===== config.mk =====
export PLATFORM = ihp-sg13g2
export DESIGN_NAME = fpmul_result_monitor_flat
export DESIGN_NICKNAME = d
export VERILOG_FILES = /design/src/rtl/fp_pkg.sv /design/src/rtl/fpmul_result_monitor_if.sv /design/src/rtl/sat_counter.sv /design/src/rtl/fpmul_result_monitor.sv /design/src/flat_wrapper.sv
export SDC_FILE = /design/constraint.sdc
export NUM_CORES = 1
export LEC_CHECK = 0
export BUFFER_PORTS_ARGS = -buffer_cell sg13g2_buf_2
export CORE_ASPECT_RATIO = 1.25
export CORE_MARGIN = 24
export CORE_UTILIZATION = 50
export CTS_BUF_LIST = sg13g2_buf_4 sg13g2_buf_8
export CTS_CLUSTER_DIAMETER = 150
export DETAILED_ROUTE_END_ITERATION = 16
export HOLD_SLACK_MARGIN = 0.08
export PLACE_DENSITY = 0.83
export REMOVE_ABC_BUFFERS = 1
export SKIP_LAST_GASP = 1
export SYNTH_ARGS = -nofsm -noshare
export SYNTH_HDL_FRONTEND = slang
export SYNTH_HIERARCHICAL = 1
export SYNTH_SLANG_ARGS = --single-unit

===== constraint.sdc =====
create_clock -name clk -period 1.94 [get_ports clk]
set_input_delay 0.194 -clock clk [delete_from_list [all_inputs] [get_ports clk]]
set_output_delay 0.194 -clock clk [all_outputs]
set_load 0.01 [all_outputs]

===== src/rtl/fp_pkg.sv =====
// Shared IEEE-754 single-precision field layout, result class encodings and classifier.
// Pure combinational helpers; no state and no flow control.
package fp_pkg;

  localparam int EXP_W = 8;
  localparam int MAN_W = 23;
  localparam logic [EXP_W-1:0] EXP_MAX = 8'hFF;

  typedef enum logic [2:0] {
    CLS_ZERO   = 3'd0,
    CLS_DENORM = 3'd1,
    CLS_INF    = 3'd2,
    CLS_NAN    = 3'd3,
    CLS_NORMAL = 3'd4
  } fp_cls_e;

  // Sign bit is deliberately ignored: class depends on exponent and mantissa only.
  function automatic fp_cls_e fp_classify(input logic [EXP_W+MAN_W:0] z);
    logic [EXP_W-1:0] e;
    logic [MAN_W-1:0] m;
    fp_cls_e          c;
    e = z[MAN_W +: EXP_W];
    m = z[MAN_W-1:0];
    if (e == '0)
      c = (m == '0) ? CLS_ZERO : CLS_DENORM;
    else if (e == EXP_MAX)
      c = (m == '0) ? CLS_INF : CLS_NAN;
    else
      c = CLS_NORMAL;
    return c;
  endfunction

endpackage


===== src/rtl/fpmul_result_monitor_if.sv =====
// Operand-valid / FP_Z stream into the result monitor and its classified output.
// Valid-only stream: no ready, the monitor never stalls the multiplier.
interface fpmul_result_monitor_if #(
  parameter int NB = 32
);
  logic          in_valid;
  logic [NB-1:0] fp_z;
  logic          out_valid;
  logic [NB-1:0] out_data;
  logic [2:0]    out_class;

  modport master (
    output in_valid, fp_z,
    input  out_valid, out_data, out_class
  );

  modport slave (
    input  in_valid, fp_z,
    output out_valid, out_data, out_class
  );
endinterface


===== src/rtl/sat_counter.sv =====
// Saturating up-counter with synchronous clear; clear+inc in one cycle yields 1.
// Latency 1 cycle; no backpressure.
module sat_counter #(
  parameter int CW = 16
) (
  input  logic          clk,
  input  logic          rst,
  input  logic          clr,
  input  logic          inc,
  output logic [CW-1:0] q
);

  logic [CW-1:0] q_q;
  logic [CW-1:0] q_d;

  always_comb begin
    q_d = q_q;
    if (clr)
      q_d = CW'(inc);
    else if (inc && (q_q != '1))
      q_d = q_q + CW'(1);
  end

  always_ff @(posedge clk) begin
    if (rst) q_q <= '0;
    else     q_q <= q_d;
  end

  assign q = q_q;

endmodule


===== src/rtl/fpmul_result_monitor.sv =====
// Classifies each FPmul result, keeps saturating class counters, sign-error count and first-NaN index.
// Latency LAT+1 from in_valid to out_valid; no backpressure, the delay line shifts every cycle.
module fpmul_result_monitor
  import fp_pkg::*;
#(
  parameter int NB           = 32,
  parameter int LAT          = 4,
  parameter int CW           = 16,
  parameter int SQUARE_CHECK = 1
) (
  input  logic                  clk,
  input  logic                  rst,
  fpmul_result_monitor_if.slave bus,
  input  logic                  clear,
  output logic [CW-1:0]         cnt_total,
  output logic [CW-1:0]         cnt_zero,
  output logic [CW-1:0]         cnt_denorm,
  output logic [CW-1:0]         cnt_inf,
  output logic [CW-1:0]         cnt_nan,
  output logic [CW-1:0]         cnt_normal,
  output logic [CW-1:0]         cnt_sign_err,
  output logic                  nan_seen,
  output logic [CW-1:0]         first_nan_idx
);

  logic [LAT-1:0] dl_q;
  logic           v_al;
  fp_cls_e        cls;
  logic           sign_err;
  logic           nan_hit;

  logic           out_valid_q;
  logic [NB-1:0]  out_data_q;
  fp_cls_e        out_class_q;
  logic           nan_seen_q, nan_seen_d;
  logic [CW-1:0]  first_nan_idx_q, first_nan_idx_d;

  // Oldest tap lines up with the FP_Z produced for that operand pair.
  always_ff @(posedge clk) begin
    if (rst) dl_q <= '0;
    else     dl_q <= LAT'({dl_q, bus.in_valid});
  end

  assign v_al     = dl_q[LAT-1];
  assign cls      = fp_classify(bus.fp_z);
  assign sign_err = (SQUARE_CHECK != 0) && (cls != CLS_NAN) && bus.fp_z[NB-1];
  assign nan_hit  = v_al && (cls == CLS_NAN);

  always_ff @(posedge clk) begin
    if (rst) begin
      out_valid_q <= 1'b0;
      out_data_q  <= '0;
      out_class_q <= CLS_ZERO;
    end else begin
      out_valid_q <= v_al;
      if (v_al) begin
        out_data_q  <= bus.fp_z;
        out_class_q <= cls;
      end
    end
  end

  // A NaN arriving with clear is the first sample of the new window, index 0.
  always_comb begin
    nan_seen_d      = nan_seen_q;
    first_nan_idx_d = first_nan_idx_q;
    if (clear) begin
      nan_seen_d      = 1'b0;
      first_nan_idx_d = '0;
    end
    if (nan_hit && !nan_seen_d) begin
      nan_seen_d      = 1'b1;
      first_nan_idx_d = clear ? '0 : cnt_total;
    end
  end

  always_ff @(posedge clk) begin
    if (rst) begin
      nan_seen_q      <= 1'b0;
      first_nan_idx_q <= '0;
    end else begin
      nan_seen_q      <= nan_seen_d;
      first_nan_idx_q <= first_nan_idx_d;
    end
  end

  sat_counter #(.CW(CW)) u_cnt_total (
    .clk(clk), .rst(rst), .clr(clear), .inc(v_al), .q(cnt_total)
  );

  sat_counter #(.CW(CW)) u_cnt_sign (
    .clk(clk), .rst(rst), .clr(clear), .inc(v_al && sign_err), .q(cnt_sign_err)
  );

  logic [CW-1:0] cls_cnt [5];

  for (genvar c = 0; c < 5; c++) begin : g_cls_cnt
    sat_counter #(.CW(CW)) u_cnt (
      .clk(clk),
      .rst(rst),
      .clr(clear),
      .inc(v_al && (cls == fp_cls_e'(3'(c)))),
      .q  (cls_cnt[c])
    );
  end

  assign cnt_zero      = cls_cnt[CLS_ZERO];
  assign cnt_denorm    = cls_cnt[CLS_DENORM];
  assign cnt_inf       = cls_cnt[CLS_INF];
  assign cnt_nan       = cls_cnt[CLS_NAN];
  assign cnt_normal    = cls_cnt[CLS_NORMAL];

  assign nan_seen      = nan_seen_q;
  assign first_nan_idx = first_nan_idx_q;

  assign bus.out_valid = out_valid_q;
  assign bus.out_data  = out_data_q;
  assign bus.out_class = out_class_q;

endmodule

===== src/flat_wrapper.sv =====
// flat-port wrapper written by rule: the top's interface ports become plain ports
module fpmul_result_monitor_flat import fp_pkg::*;
#(
  parameter int NB           = 32,
  parameter int LAT          = 4,
  parameter int CW           = 16,
  parameter int SQUARE_CHECK = 1
)
  (clk, rst, clear, cnt_total, cnt_zero, cnt_denorm, cnt_inf, cnt_nan, cnt_normal, cnt_sign_err, nan_seen, first_nan_idx, bus_in_valid, bus_fp_z, bus_out_valid, bus_out_data, bus_out_class);
  fpmul_result_monitor_if #(.NB(NB)) bus_i ();
  input  logic clk;
  input  logic rst;
  input  logic clear;
  output logic [CW-1:0] cnt_total;
  output logic [CW-1:0] cnt_zero;
  output logic [CW-1:0] cnt_denorm;
  output logic [CW-1:0] cnt_inf;
  output logic [CW-1:0] cnt_nan;
  output logic [CW-1:0] cnt_normal;
  output logic [CW-1:0] cnt_sign_err;
  output logic nan_seen;
  output logic [CW-1:0] first_nan_idx;
  input wire logic [$bits(bus_i.in_valid)-1:0] bus_in_valid;
  input wire logic [$bits(bus_i.fp_z)-1:0] bus_fp_z;
  output wire logic [$bits(bus_i.out_valid)-1:0] bus_out_valid;
  output wire logic [$bits(bus_i.out_data)-1:0] bus_out_data;
  output wire logic [$bits(bus_i.out_class)-1:0] bus_out_class;
  assign bus_i.in_valid = bus_in_valid;
  assign bus_i.fp_z = bus_fp_z;
  assign bus_out_valid = bus_i.out_valid;
  assign bus_out_data = bus_i.out_data;
  assign bus_out_class = bus_i.out_class;
  fpmul_result_monitor #(.NB(NB), .LAT(LAT), .CW(CW), .SQUARE_CHECK(SQUARE_CHECK)) u_core (.clk(clk), .rst(rst), .bus(bus_i), .clear(clear), .cnt_total(cnt_total), .cnt_zero(cnt_zero), .cnt_denorm(cnt_denorm), .cnt_inf(cnt_inf), .cnt_nan(cnt_nan), .cnt_normal(cnt_normal), .cnt_sign_err(cnt_sign_err), .nan_seen(nan_seen), .first_nan_idx(first_nan_idx));
endmodule

===== ihp-sg13g2_excerpts/config.mk =====
# From ihp-sg13g2/config.mk (excerpt)
# A value set with ?= is a default, which the design's own settings replace.
export DONT_USE_CELLS += \
sg13g2_lgcp_1 \
sg13g2_sighold \
sg13g2_slgcp_1 \
sg13g2_dfrbp_2
export IO_PLACER_V ?= Metal2
export IO_PLACER_H ?= Metal3
export MIN_ROUTING_LAYER    ?= Metal2
export MAX_ROUTING_LAYER    ?= Metal5

===== ihp-sg13g2_excerpts/tech.lef =====
# From ihp-sg13g2/lef/sg13g2_tech.lef (excerpt)
LAYER Metal2
  TYPE ROUTING ;
  DIRECTION VERTICAL ;
  PITCH 0.48 ;
  WIDTH 0.20 ;
END Metal2
LAYER Metal3
  TYPE ROUTING ;
  DIRECTION HORIZONTAL ;
  PITCH 0.42 ;
  WIDTH 0.20 ;
END Metal3
LAYER Metal4
  TYPE ROUTING ;
  DIRECTION VERTICAL ;
  PITCH 0.48 ;
  WIDTH 0.20 ;
END Metal4
LAYER Metal5
  TYPE ROUTING ;
  DIRECTION HORIZONTAL ;
  PITCH 0.42 ;
  WIDTH 0.20 ;
END Metal5
# From ihp-sg13g2/lef/sg13g2_stdcell.lef (excerpt)
SITE CoreSite
  CLASS CORE ;
  SIZE 0.48 BY 3.78 ;
END CoreSite

===== ihp-sg13g2_excerpts/setRC.tcl =====
# From ihp-sg13g2/setRC.tcl (excerpt)
# Resistance in kohm and capacitance in pF, per um of wire. Final timing uses extracted values instead.
set_layer_rc -layer Metal2 -resistance 2.53519E-03 -capacitance 1.69121E-04
set_layer_rc -layer Metal3 -resistance 1.54329E-03 -capacitance 1.82832E-04
set_layer_rc -layer Metal4 -resistance 6.31424E-04 -capacitance 1.66454E-04
set_layer_rc -layer Metal5 -resistance 6.84051E-04 -capacitance 8.57431E-05
set_wire_rc -signal -resistance 2.07259E-03 -capacitance 1.73072E-04
set_wire_rc -clock -resistance 2.48603E-03 -capacitance 1.44812E-04

===== ihp-sg13g2_excerpts/cells.lib =====
/* Parts of the Liberty data used for synthesis and timing (excerpt, values as in the source). It
   holds, for a selection of cell families, the type with the most instances after synthesis. It
   also covers part of the worst setup path after synthesis. Delay tables are given for some arcs of
   that path, cut to the rows and columns near its slews and loads. The other tables are samples,
   cut to their first index points. Other cells, attributes and tables are omitted. */
/* ihp-sg13g2/lib/sg13g2_stdcell_typ_1p20V_25C.lib */
library (sg13g2_stdcell_typ_1p20V_25C) {
  delay_model : table_lookup;
  capacitive_load_unit (1,pf);
  leakage_power_unit : "1pW";
  time_unit : "1ns";
  voltage_unit : "1V";
  nom_temperature : 25;
  nom_voltage : 1.2;
  operating_conditions (sg13g2_stdcell_typ_1p20V_25C) {
    process : 1;
    temperature : 25;
    voltage : 1.2;
  }
  power_lut_template (POWER_7x7ds1) {
    variable_1 : input_transition_time;
    variable_2 : total_output_net_capacitance;
  }
  lu_table_template (TIMING_DELAY_7x7ds1) {
    variable_1 : input_net_transition;
    variable_2 : total_output_net_capacitance;
  }
  power_lut_template (passive_POWER_7x1ds1) {
    variable_1 : input_transition_time;
  }
  cell (sg13g2_a21oi_1) {
    area : 9.072;
    cell_leakage_power : 114.477;
    pin (Y) {
      direction : "output";
      function : "!((A1*A2)+B1)";
      timing () {
        related_pin : "A1";
        timing_sense : negative_unate;
        timing_type : combinational;
        cell_rise (TIMING_DELAY_7x7ds1) {
          index_1 ("0.0186, 0.0966");
          index_2 ("0.001, 0.0234");
          values ( \
            "0.0469102, 0.178703", \
            "0.0726478, 0.211162" \
          );
        }
      }
      internal_power () {
        related_pin : "B1";
        rise_power (POWER_7x7ds1) {
          index_1 ("0.0186, 0.0966, 0.174");
          index_2 ("0.001, 0.0234");
          values ( \
            "0.00220478, 0.00264468", \
            "0.00214634, 0.00240001", \
            "0.00229774, 0.00232475" \
          );
        }
      }
    }
    pin (A1) {
      direction : "input";
      capacitance : 0.00301392;
    }
    pin (A2) {
      direction : "input";
      capacitance : 0.00304949;
    }
    pin (B1) {
      direction : "input";
      capacitance : 0.00287829;
    }
  }
  cell (sg13g2_and4_1) {
    area : 14.5152;
    pin (X) {
      direction : "output";
      function : "(A*B*C*D)";
      timing () {
        related_pin : "D";
        timing_sense : positive_unate;
        timing_type : combinational;
        cell_rise (TIMING_DELAY_7x7ds1) {
          index_1 ("0.0966, 0.174");
          index_2 ("0.001, 0.0234");
          values ( \
            "0.167619, 0.250848", \
            "0.188147, 0.272422" \
          );
        }
      }
    }
    pin (A) {
      direction : "input";
      capacitance : 0.00236977;
    }
    pin (B) {
      direction : "input";
      capacitance : 0.00249579;
    }
    pin (C) {
      direction : "input";
      capacitance : 0.00249119;
    }
    pin (D) {
      direction : "input";
      capacitance : 0.00249915;
    }
  }
  cell (sg13g2_buf_8) {
    area : 23.5872;
    pin (X) {
      direction : "output";
      function : "A";
      timing () {
        related_pin : "A";
        timing_sense : positive_unate;
        timing_type : combinational;
        cell_rise (TIMING_DELAY_7x7ds1) {
          index_1 ("0.0186, 0.0966");
          index_2 ("0.001, 0.1872");
          values ( \
            "0.0558704, 0.128711", \
            "0.0936785, 0.167695" \
          );
        }
      }
    }
    pin (A) {
      direction : "input";
      capacitance : 0.00856578;
    }
  }
  cell (sg13g2_dfrbpq_1) {
    area : 48.9888;
    cell_leakage_power : 510.516;
    pin (Q) {
      direction : "output";
      function : "IQ";
    }
    pin (CLK) {
      direction : "input";
      capacitance : 0.00276968;
      internal_power () {
        rise_power (passive_POWER_7x1ds1) {
          index_1 ("0.0186, 0.0966");
          values ( \
            "0.0110468, 0.0106605" \
          );
        }
      }
    }
    pin (D) {
      direction : "input";
      capacitance : 0.00141962;
    }
    pin (RESET_B) {
      direction : "input";
      capacitance : 0.00508666;
    }
    ff (IQ,IQN) {
      clear : "RESET_B'";
      clocked_on : "CLK";
      next_state : "D";
    }
  }
  cell (sg13g2_nand2_1) {
    area : 7.2576;
    cell_leakage_power : 81.2456;
    pin (Y) {
      direction : "output";
      function : "!(A*B)";
    }
    pin (A) {
      direction : "input";
      capacitance : 0.00288593;
    }
    pin (B) {
      direction : "input";
      capacitance : 0.00297812;
    }
  }
  cell (sg13g2_nand4_1) {
    area : 10.8864;
    pin (Y) {
      direction : "output";
      function : "!(A*B*C*D)";
      timing () {
        related_pin : "C";
        timing_sense : negative_unate;
        timing_type : combinational;
        cell_fall (TIMING_DELAY_7x7ds1) {
          index_1 ("0.0186, 0.0966");
          index_2 ("0.001, 0.0234");
          values ( \
            "0.0791897, 0.257114", \
            "0.10484, 0.287102" \
          );
        }
      }
    }
    pin (A) {
      direction : "input";
      capacitance : 0.00287103;
    }
    pin (B) {
      direction : "input";
      capacitance : 0.00301034;
    }
    pin (C) {
      direction : "input";
      capacitance : 0.00302907;
    }
    pin (D) {
      direction : "input";
      capacitance : 0.00299934;
    }
  }
  cell (sg13g2_o21ai_1) {
    area : 9.072;
    cell_leakage_power : 126.64;
    pin (Y) {
      direction : "output";
      function : "!((A1+A2)*B1)";
    }
    pin (A1) {
      direction : "input";
      capacitance : 0.00337155;
    }
    pin (A2) {
      direction : "input";
      capacitance : 0.0033406;
    }
    pin (B1) {
      direction : "input";
      capacitance : 0.00320963;
    }
  }
  cell (sg13g2_or2_1) {
    area : 9.072;
    pin (X) {
      direction : "output";
      function : "(A+B)";
      timing () {
        related_pin : "B";
        timing_sense : positive_unate;
        timing_type : combinational;
        cell_fall (TIMING_DELAY_7x7ds1) {
          index_1 ("0.0186, 0.0966, 0.174, 0.3294");
          index_2 ("0.001, 0.0234");
          values ( \
            "0.0860163, 0.150795", \
            "0.117977, 0.183621", \
            "0.140645, 0.207804", \
            "0.173712, 0.24389" \
          );
        }
      }
    }
    pin (A) {
      direction : "input";
      capacitance : 0.00246875;
    }
    pin (B) {
      direction : "input";
      capacitance : 0.00229712;
    }
  }
}

* Word-level counts from Yosys, hierarchy flattened
Index checks and enable logic that the tools add are counted.
Operators by class: add/sub/neg operators 7, equality and inequality tests 13, multiplexer cells 23, reduce and logical (&&, ||, !) cells 28
Operators by type and width (number):
- $add 16x1->16 const B | 7
- $ne 16x16->1 const B | 7
- $mux 16 | 3
- $logic_not 23->1 | 1
- $mux 1 | 18
- $reduce_bool 2->1 | 8
- $logic_and 1x1->1 | 15
- $eq 8x8->1 const B | 1
- $logic_not 8->1 | 1
- $eq 3x2->1 const B | 2
- $mux 3 | 2
- $eq 3x1->1 const B | 1
- $eq 3x3->1 const B | 1
- $logic_not 3->1 | 1
- $ne 3x2->1 const B | 1
- $reduce_or 2->1 | 1
- $logic_not 1->1 | 1
Storage, ports and cells: register bits after elaboration 169, bits of input ports 36, output and inout bits 165

* Depth between registers and ports, before layout
depth in word-level cells 10, depth in mapped cells 11

* Hierarchy
Netlist, hierarchy kept.
Modules (own cells, without submodules):
- sat_counter | times used 7, cells each 96, area each 1585.8 µm²
- fpmul_result_monitor | times used 1, cells each 247, area each 4601.3 µm²

* Worst setup path before layout
No wires, ideal clock.
path kind input to register, start in bus_fp_z[19], end reg u_core.u_cnt_sign.q_q[13], in the netlist u_core/u_cnt_sign/q[13], setup time 138 ps, data arrival time 1577 ps, data required time 1802 ps, slack 225 ps, cell stages on the path 10, path buffers 2, cells stage by stage nor4_2 > nand4_1 > or2_2 > buf_1 > a21oi_1 > and4_1 > buf_8 > nand4_1 > or2_1 > a221oi_1
Between the ends: longest elaborated chain between the ends 8, elaborated cells between the ends (all ways) 9, classes of those cells eq/ne (1); mux (4); reduce/logical (4)
Ends and longest elaborated chain:
- start: declaration | line flat_wrapper.sv:24 | input wire logic [$bits(bus_i.fp_z)-1:0] bus_fp_z;
- $logic_not 23->1 * | line fp_pkg.sv:25, fp_pkg.sv:27
- $mux 1 | line fp_pkg.sv:25, fp_pkg.sv:27
- $mux 3 | line fp_pkg.sv:26 | else if (e == EXP_MAX)
- $mux 3 * | line fp_pkg.sv:24 | if (e == '0)
- $ne 3x2->1 * | line fpmul_result_monitor.sv:46 | assign sign_err = (SQUARE_CHECK != 0) && (cls != CLS_NAN) && bus.fp_z[NB-1];
- $logic_and 1x1->1 * | line fpmul_result_monitor.sv:46
- $logic_and 1x1->1 * | line fpmul_result_monitor.sv:92 | .clk(clk), .rst(rst), .clr(clear), .inc(v_al && sign_err), .q(cnt_sign_err)
- $logic_and 1x1->1 * | line sat_counter.sv:20 | else if (inc && (q_q != '1))
- end signal: assignment | line sat_counter.sv:26 | else q_q <= q_d;
- end: declaration | line sat_counter.sv:13 | logic [CW-1:0] q_q;
Mark *: on every way between the ends. The rest lies on a longest branch, timed or not. A chain may end at the register's enable or synchronous reset.

* Worst setup path in the final report
start in bus_fp_z[11], end reg u_core.g_cls_cnt[0].u_cnt.q_q[10]
Between the ends: longest elaborated chain between the ends 7, elaborated cells between the ends (all ways) 8, classes of those cells mux (4); reduce/logical (4)
Ends and longest elaborated chain:
- $logic_not 23->1 * | line fp_pkg.sv:25, fp_pkg.sv:27
- $mux 1 | line fp_pkg.sv:25, fp_pkg.sv:27
- $mux 3 | line fp_pkg.sv:26
- $mux 3 * | line fp_pkg.sv:24
- $logic_not 3->1 * | line fpmul_result_monitor.sv:102 | .inc(v_al && (cls == fp_cls_e'(3'(c)))),
- $logic_and 1x1->1 * | line fpmul_result_monitor.sv:102
- $logic_and 1x1->1 * | line sat_counter.sv:20
- end signal: assignment | line sat_counter.sv:26
- end: declaration | line sat_counter.sv:13
Marked as above.

* The excerpt's cells in the synthesized netlist
Cells by type:
- dfrbpq_1 | number 169, area of all instances 8279.1 µm²
- a21oi_1 | number 120, area of all instances 1088.6 µm²
- nand2_1 | number 90, area of all instances 653.2 µm²
- o21ai_1 | number 65, area of all instances 589.7 µm²
- nand4_1 | number 52, area of all instances 566.1 µm²
- and4_1 | number 21, area of all instances 304.8 µm²
- or2_1 | number 15, area of all instances 136.1 µm²
- buf_8 | number 14, area of all instances 330.2 µm²
- other types (24) | number 373, area of all instances 3754.0 µm²
- all cells | number 919, area of all instances 15701.8 µm²

* Slew, load and delay along the worst setup path after synthesis
No wires, ideal clock.
Launch: path kind input to register, arrival at the input port 0.1940 ns
Arcs:
- nor4_2 | pins A -> Y, transitions fall -> rise, input slew 0.0000 ns, load 0.0031 pF, cell delay 0.1180 ns, arrival at the output 0.3120 ns
- nand4_1 | pins C -> Y, transitions rise -> fall, input slew 0.0888 ns, load 0.0058 pF, cell delay 0.1408 ns, arrival at the output 0.4528 ns
- or2_2 | pins A -> X, transitions fall -> fall, input slew 0.1085 ns, load 0.0022 pF, cell delay 0.1570 ns, arrival at the output 0.6098 ns
- buf_1 | pins A -> X, transitions fall -> fall, input slew 0.0327 ns, load 0.0172 pF, cell delay 0.0988 ns, arrival at the output 0.7086 ns
- a21oi_1 | pins A1 -> Y, transitions fall -> rise, input slew 0.0620 ns, load 0.0174 pF, cell delay 0.1602 ns, arrival at the output 0.8688 ns
- and4_1 | pins D -> X, transitions rise -> rise, input slew 0.1707 ns, load 0.0087 pF, cell delay 0.2162 ns, arrival at the output 1.0850 ns
- buf_8 | pins A -> X, transitions rise -> rise, input slew 0.0617 ns, load 0.0248 pF, cell delay 0.0861 ns, arrival at the output 1.1711 ns
- nand4_1 | pins D -> Y, transitions rise -> fall, input slew 0.0278 ns, load 0.0105 pF, cell delay 0.1613 ns, arrival at the output 1.3324 ns
- or2_1 | pins B -> X, transitions fall -> fall, input slew 0.1562 ns, load 0.0029 pF, cell delay 0.1412 ns, arrival at the output 1.4736 ns
- a221oi_1 | pins B1 -> Y, transitions fall -> rise, input slew 0.0316 ns, load 0.0014 pF, cell delay 0.1035 ns, arrival at the output 1.5772 ns
At the end point: data arrival time 1.5772 ns, data required time 1.8020 ns, slack 0.2249 ns

==> out/results.tsv <==
metric	value	unit
Avg Synthesized Cell Area	17.1	um2
Top FF cell, synth	dfrbpq_1	
first-pass GRT wire length	54500	um
RSZ-0062 raised after global routing	no	
largest net degree at the start of global routing	17	
Setup Crit Path Kind	input pin to flop	
Die H	246	um
MaxCap Viol Count	0	
max-fanout violation count	1	
initial antenna violation count	0	
Hold Vio Cnt, Final	0	
Initial Util	51.4	%
Synth top area share	52.7	%
Top Ports	201	
Port Buffers	200	
Storage cell area	0.00828	mm2
Fmax	0.533	GHz
cts bufs inserted	49	
Fillers	1488	
nature of the critical path startpoint	input pin	
YS warnings	11	
Final setup viols	0	
Area Growth Syn to Fin	29.5	%
DP HPWL	27800	um
Post-Place Cell Area	0.0187	mm2
Layout Skew	9.97	ps
status	finished with violations	
grt ovf	0	
hold endpoint	u_core/bus.out_data[19]$_SDFFE_PP0P_	
# diodes	0	
post-route ant nets	0	
htree depth	5	
Post-Synthesis Cells	919	
Hold Worst Slack	98.2	ps
fin. max-slew vios	0	
std cell rows	51	
minimum clock period	1880	ps
multi-input logic area	0.00671	mm2
routability cong.	0.568	
Worst EP arrival	2070	ps
Netlist cell types	32	
worst hold path type	input pin to flop	
GRT Overall Usage	9.20	%
final WL	35600	um
clock root buffer	buf_8	
Synth area leaders	dfrbpq_1 53%, a21oi_1 6.9%, nand2_1 4.2%	
Clock Sinks	169	
vias	8160	
R2R Setup Slk	450	ps
DR WL/cell	25.5	um
Clock transition at path regs	30	ps
worst skew pair latency	310	ps
VDD IR max	0.00406	V
drt initial violations	563	
via/cell ratio	5.84	
Mapped Area	0.0157	mm2
vias in the first global route	7893	
crit-path max FO	4	
tapcell count	0	
failing checks	max-fanout violations	
Hold Crit Depth	3	
clk buf depth	3	
Lkg Pwr	757	nW
die area	0.0508	mm2
worst reg-to-reg path cell count	7	
post-synth top area cell	dfrbpq_1	
Worst EP required	2140	ps
max_slew headroom	85.7	%
Worst Max-Slew Pin Slew	360	ps
reg-to-reg critical path startpoint	u_core/dl_q[3]$_SDFF_PP0_	
Worst Slack Setup Final	63.9	ps
DRC	0	
drt first pass iters	5	
period utilisation layout	96.7	%
share of cells above drive strength 1	22.0	%
Final nets	1427	
CTS tree	built	
Hold Crit Start	bus_fp_z[19]	
die width	207	um
CP Capture Type	flop	
Pwr Density	385	mW/mm2
reg-to-reg endpoint	u_core/g_cls_cnt[4].u_cnt/q[14]$_SDFFE_PP0P_	
number of synthesized register bits	169	
design area	0.0203	mm2
total core area	0.0305	mm2
pre-CTS setup slack	-228	ps
sequential-to-total area share from yosys stat	52.7	%
cells by family after synthesis:
group	synth area share, %
compound gates	11.4
buf+inv	4.36
flops	52.7
mux	2.73
other cells	0.370
simple gates	28.4
synthesized netlist by cell type (3+ instances only):
| cell type | count |
|---|---|
| dfrbpq_1 | 169 |
| a21oi_1 | 120 |
| nand2_1 | 90 |
| o21ai_1 | 65 |
| nor2_1 | 54 |
| nand4_1 | 52 |
| nor2b_1 | 50 |
| and2_1 | 42 |
| nor3_1 | 36 |
| inv_1 | 23 |
| nand3_1 | 23 |
| buf_1 | 22 |
| and4_1 | 21 |
| or3_2 | 21 |
| mux2_1 | 17 |
| nand2b_1 | 16 |
| or2_1 | 15 |
| buf_8 | 14 |
| nor4_1 | 12 |
| tiehi | 8 |
| a221oi_1 | 7 |
| and3_1 | 7 |
| and3_2 | 7 |
| and4_2 | 7 |
| nand3b_1 | 7 |
| mux2_2 | 6 |
| nor4_2 | 3 |
layout by cell type (no fill, tap or decap):
| master | n |
|---|---|
| nor4_2 | 5 |
| nand2_2 | 1 |
| and2_1 | 42 |
| nand2_1 | 89 |
| dfrbpq_1 | 169 |
| mux2_2 | 6 |
| nor3_1 | 36 |
| inv_1 | 32 |
| and4_2 | 7 |
| nor2b_1 | 50 |
| nand3_1 | 23 |
| nor2_2 | 2 |
| mux2_1 | 17 |
| dlygate4sd3_1 | 25 |
| a21oi_1 | 120 |
| buf_2 | 207 |
| and3_1 | 7 |
| or3_2 | 21 |
| and3_2 | 7 |
| nand3b_1 | 7 |
| or2_2 | 1 |
| nand4_1 | 52 |
| and4_1 | 21 |
| a221oi_1 | 7 |
| or2_1 | 15 |
| nand2b_1 | 16 |
| a21o_1 | 1 |
| o21ai_1 | 65 |
| tiehi | 169 |
| buf_1 | 66 |
| nor4_1 | 10 |
| buf_8 | 50 |
| nor2_1 | 52 |
per-stage QoR:
step / utilization, % / cells / power (mW) / TNS, ps
finish: 66.6 / 1398 / 7.84 / 0
global route: 66.6 / 1398 / 8.04 / 0
CTS: 66.1 / 1390 / 7.85 / 0
detailed placement: 61.2 / 1313 / 4.93 / -5890
global placement: 61.2 / 1313 / 4.93 / -6440
floorplan: - / 1041 / 4.85 / -3750
how the worst max path moves through the flow:
stage	start	endpoint	slack, ps
6_report	bus_fp_z[11]	u_core/g_cls_cnt[0].u_cnt/q[10]$_SDFFE_PP0P_	60
3_5_place_dp	bus_fp_z[8]	u_core/g_cls_cnt[0].u_cnt/q[6]$_SDFFE_PP0P_	-230
4_1_cts	bus_fp_z[29]	u_core/g_cls_cnt[3].u_cnt/q[13]$_SDFFE_PP0P_	20
2_1_floorplan	u_core/dl_q[3]$_SDFF_PP0_	u_core/g_cls_cnt[4].u_cnt/q[13]$_SDFFE_PP0P_	-190
3_3_place_gp	bus_fp_z[8]	u_core/g_cls_cnt[0].u_cnt/q[6]$_SDFFE_PP0P_	-230
5_1_grt	bus_fp_z[24]	u_core/g_cls_cnt[3].u_cnt/q[12]$_SDFFE_PP0P_	4
what timing repair did:
action / in CTS / in global routing
setup buffers: 0 / 2
resized for setup: 0 / 6
setup endpoints to repair: 0 / 23
hold buffers: 19 / 6
endpoints found under the hold margin: 19 / 6
area by class of cell:
cell class / count / share of cell area, %
Sequential cell: 169 / 40.7
Timing Repair Buffer: 299 / 13.7
Inverter: 23 / 0.616
Tie cell: 169 / 6.03
Clock buffer: 49 / 5.68
Multi-Input combinational cell: 680 / 33.0
Clock inverter: 9 / 0.241
power by group:
group	total, mW	switching (mW)	internal [mW]
Clock	2.91	1.05	1.86
Combinational	0.193	0.122	0.0708
Sequential	4.74	0.00449	4.73
Total	7.84	1.17	6.67
registers in the layout, summed over array words and instances (netlist names):
register and count:
u_core/bus.out_data 32, u_core/nan_seen 1, u_core/bus.out_class 3, u_core/dl_q 4, u_core/g_cls_cnt.u_cnt/q 80, u_core/u_cnt_sign/q 16
u_core/bus.out_valid 1, u_core/u_cnt_total/q 16, u_core/first_nan_idx 16
critical path: stages:
cell	delay [ps]
dlygate4sd3_1	370
buf_2	80
nor4_1	200
nand2_2	120
or2_2	190
buf_2	90
nor2_1	120
and4_1	210
buf_1	100
nand2_1	100
nor3_1	130
mux2_1	180
routing by layer:
metal,up-vias,global-route usage [%],routed length [um]
Metal5,-,0,13
Metal2,3696,24.4,19500
Metal1,4199,-,-
Metal4,5,0.375,1590
Metal3,260,13.1,14600
(Power assumes the default switching activity.)
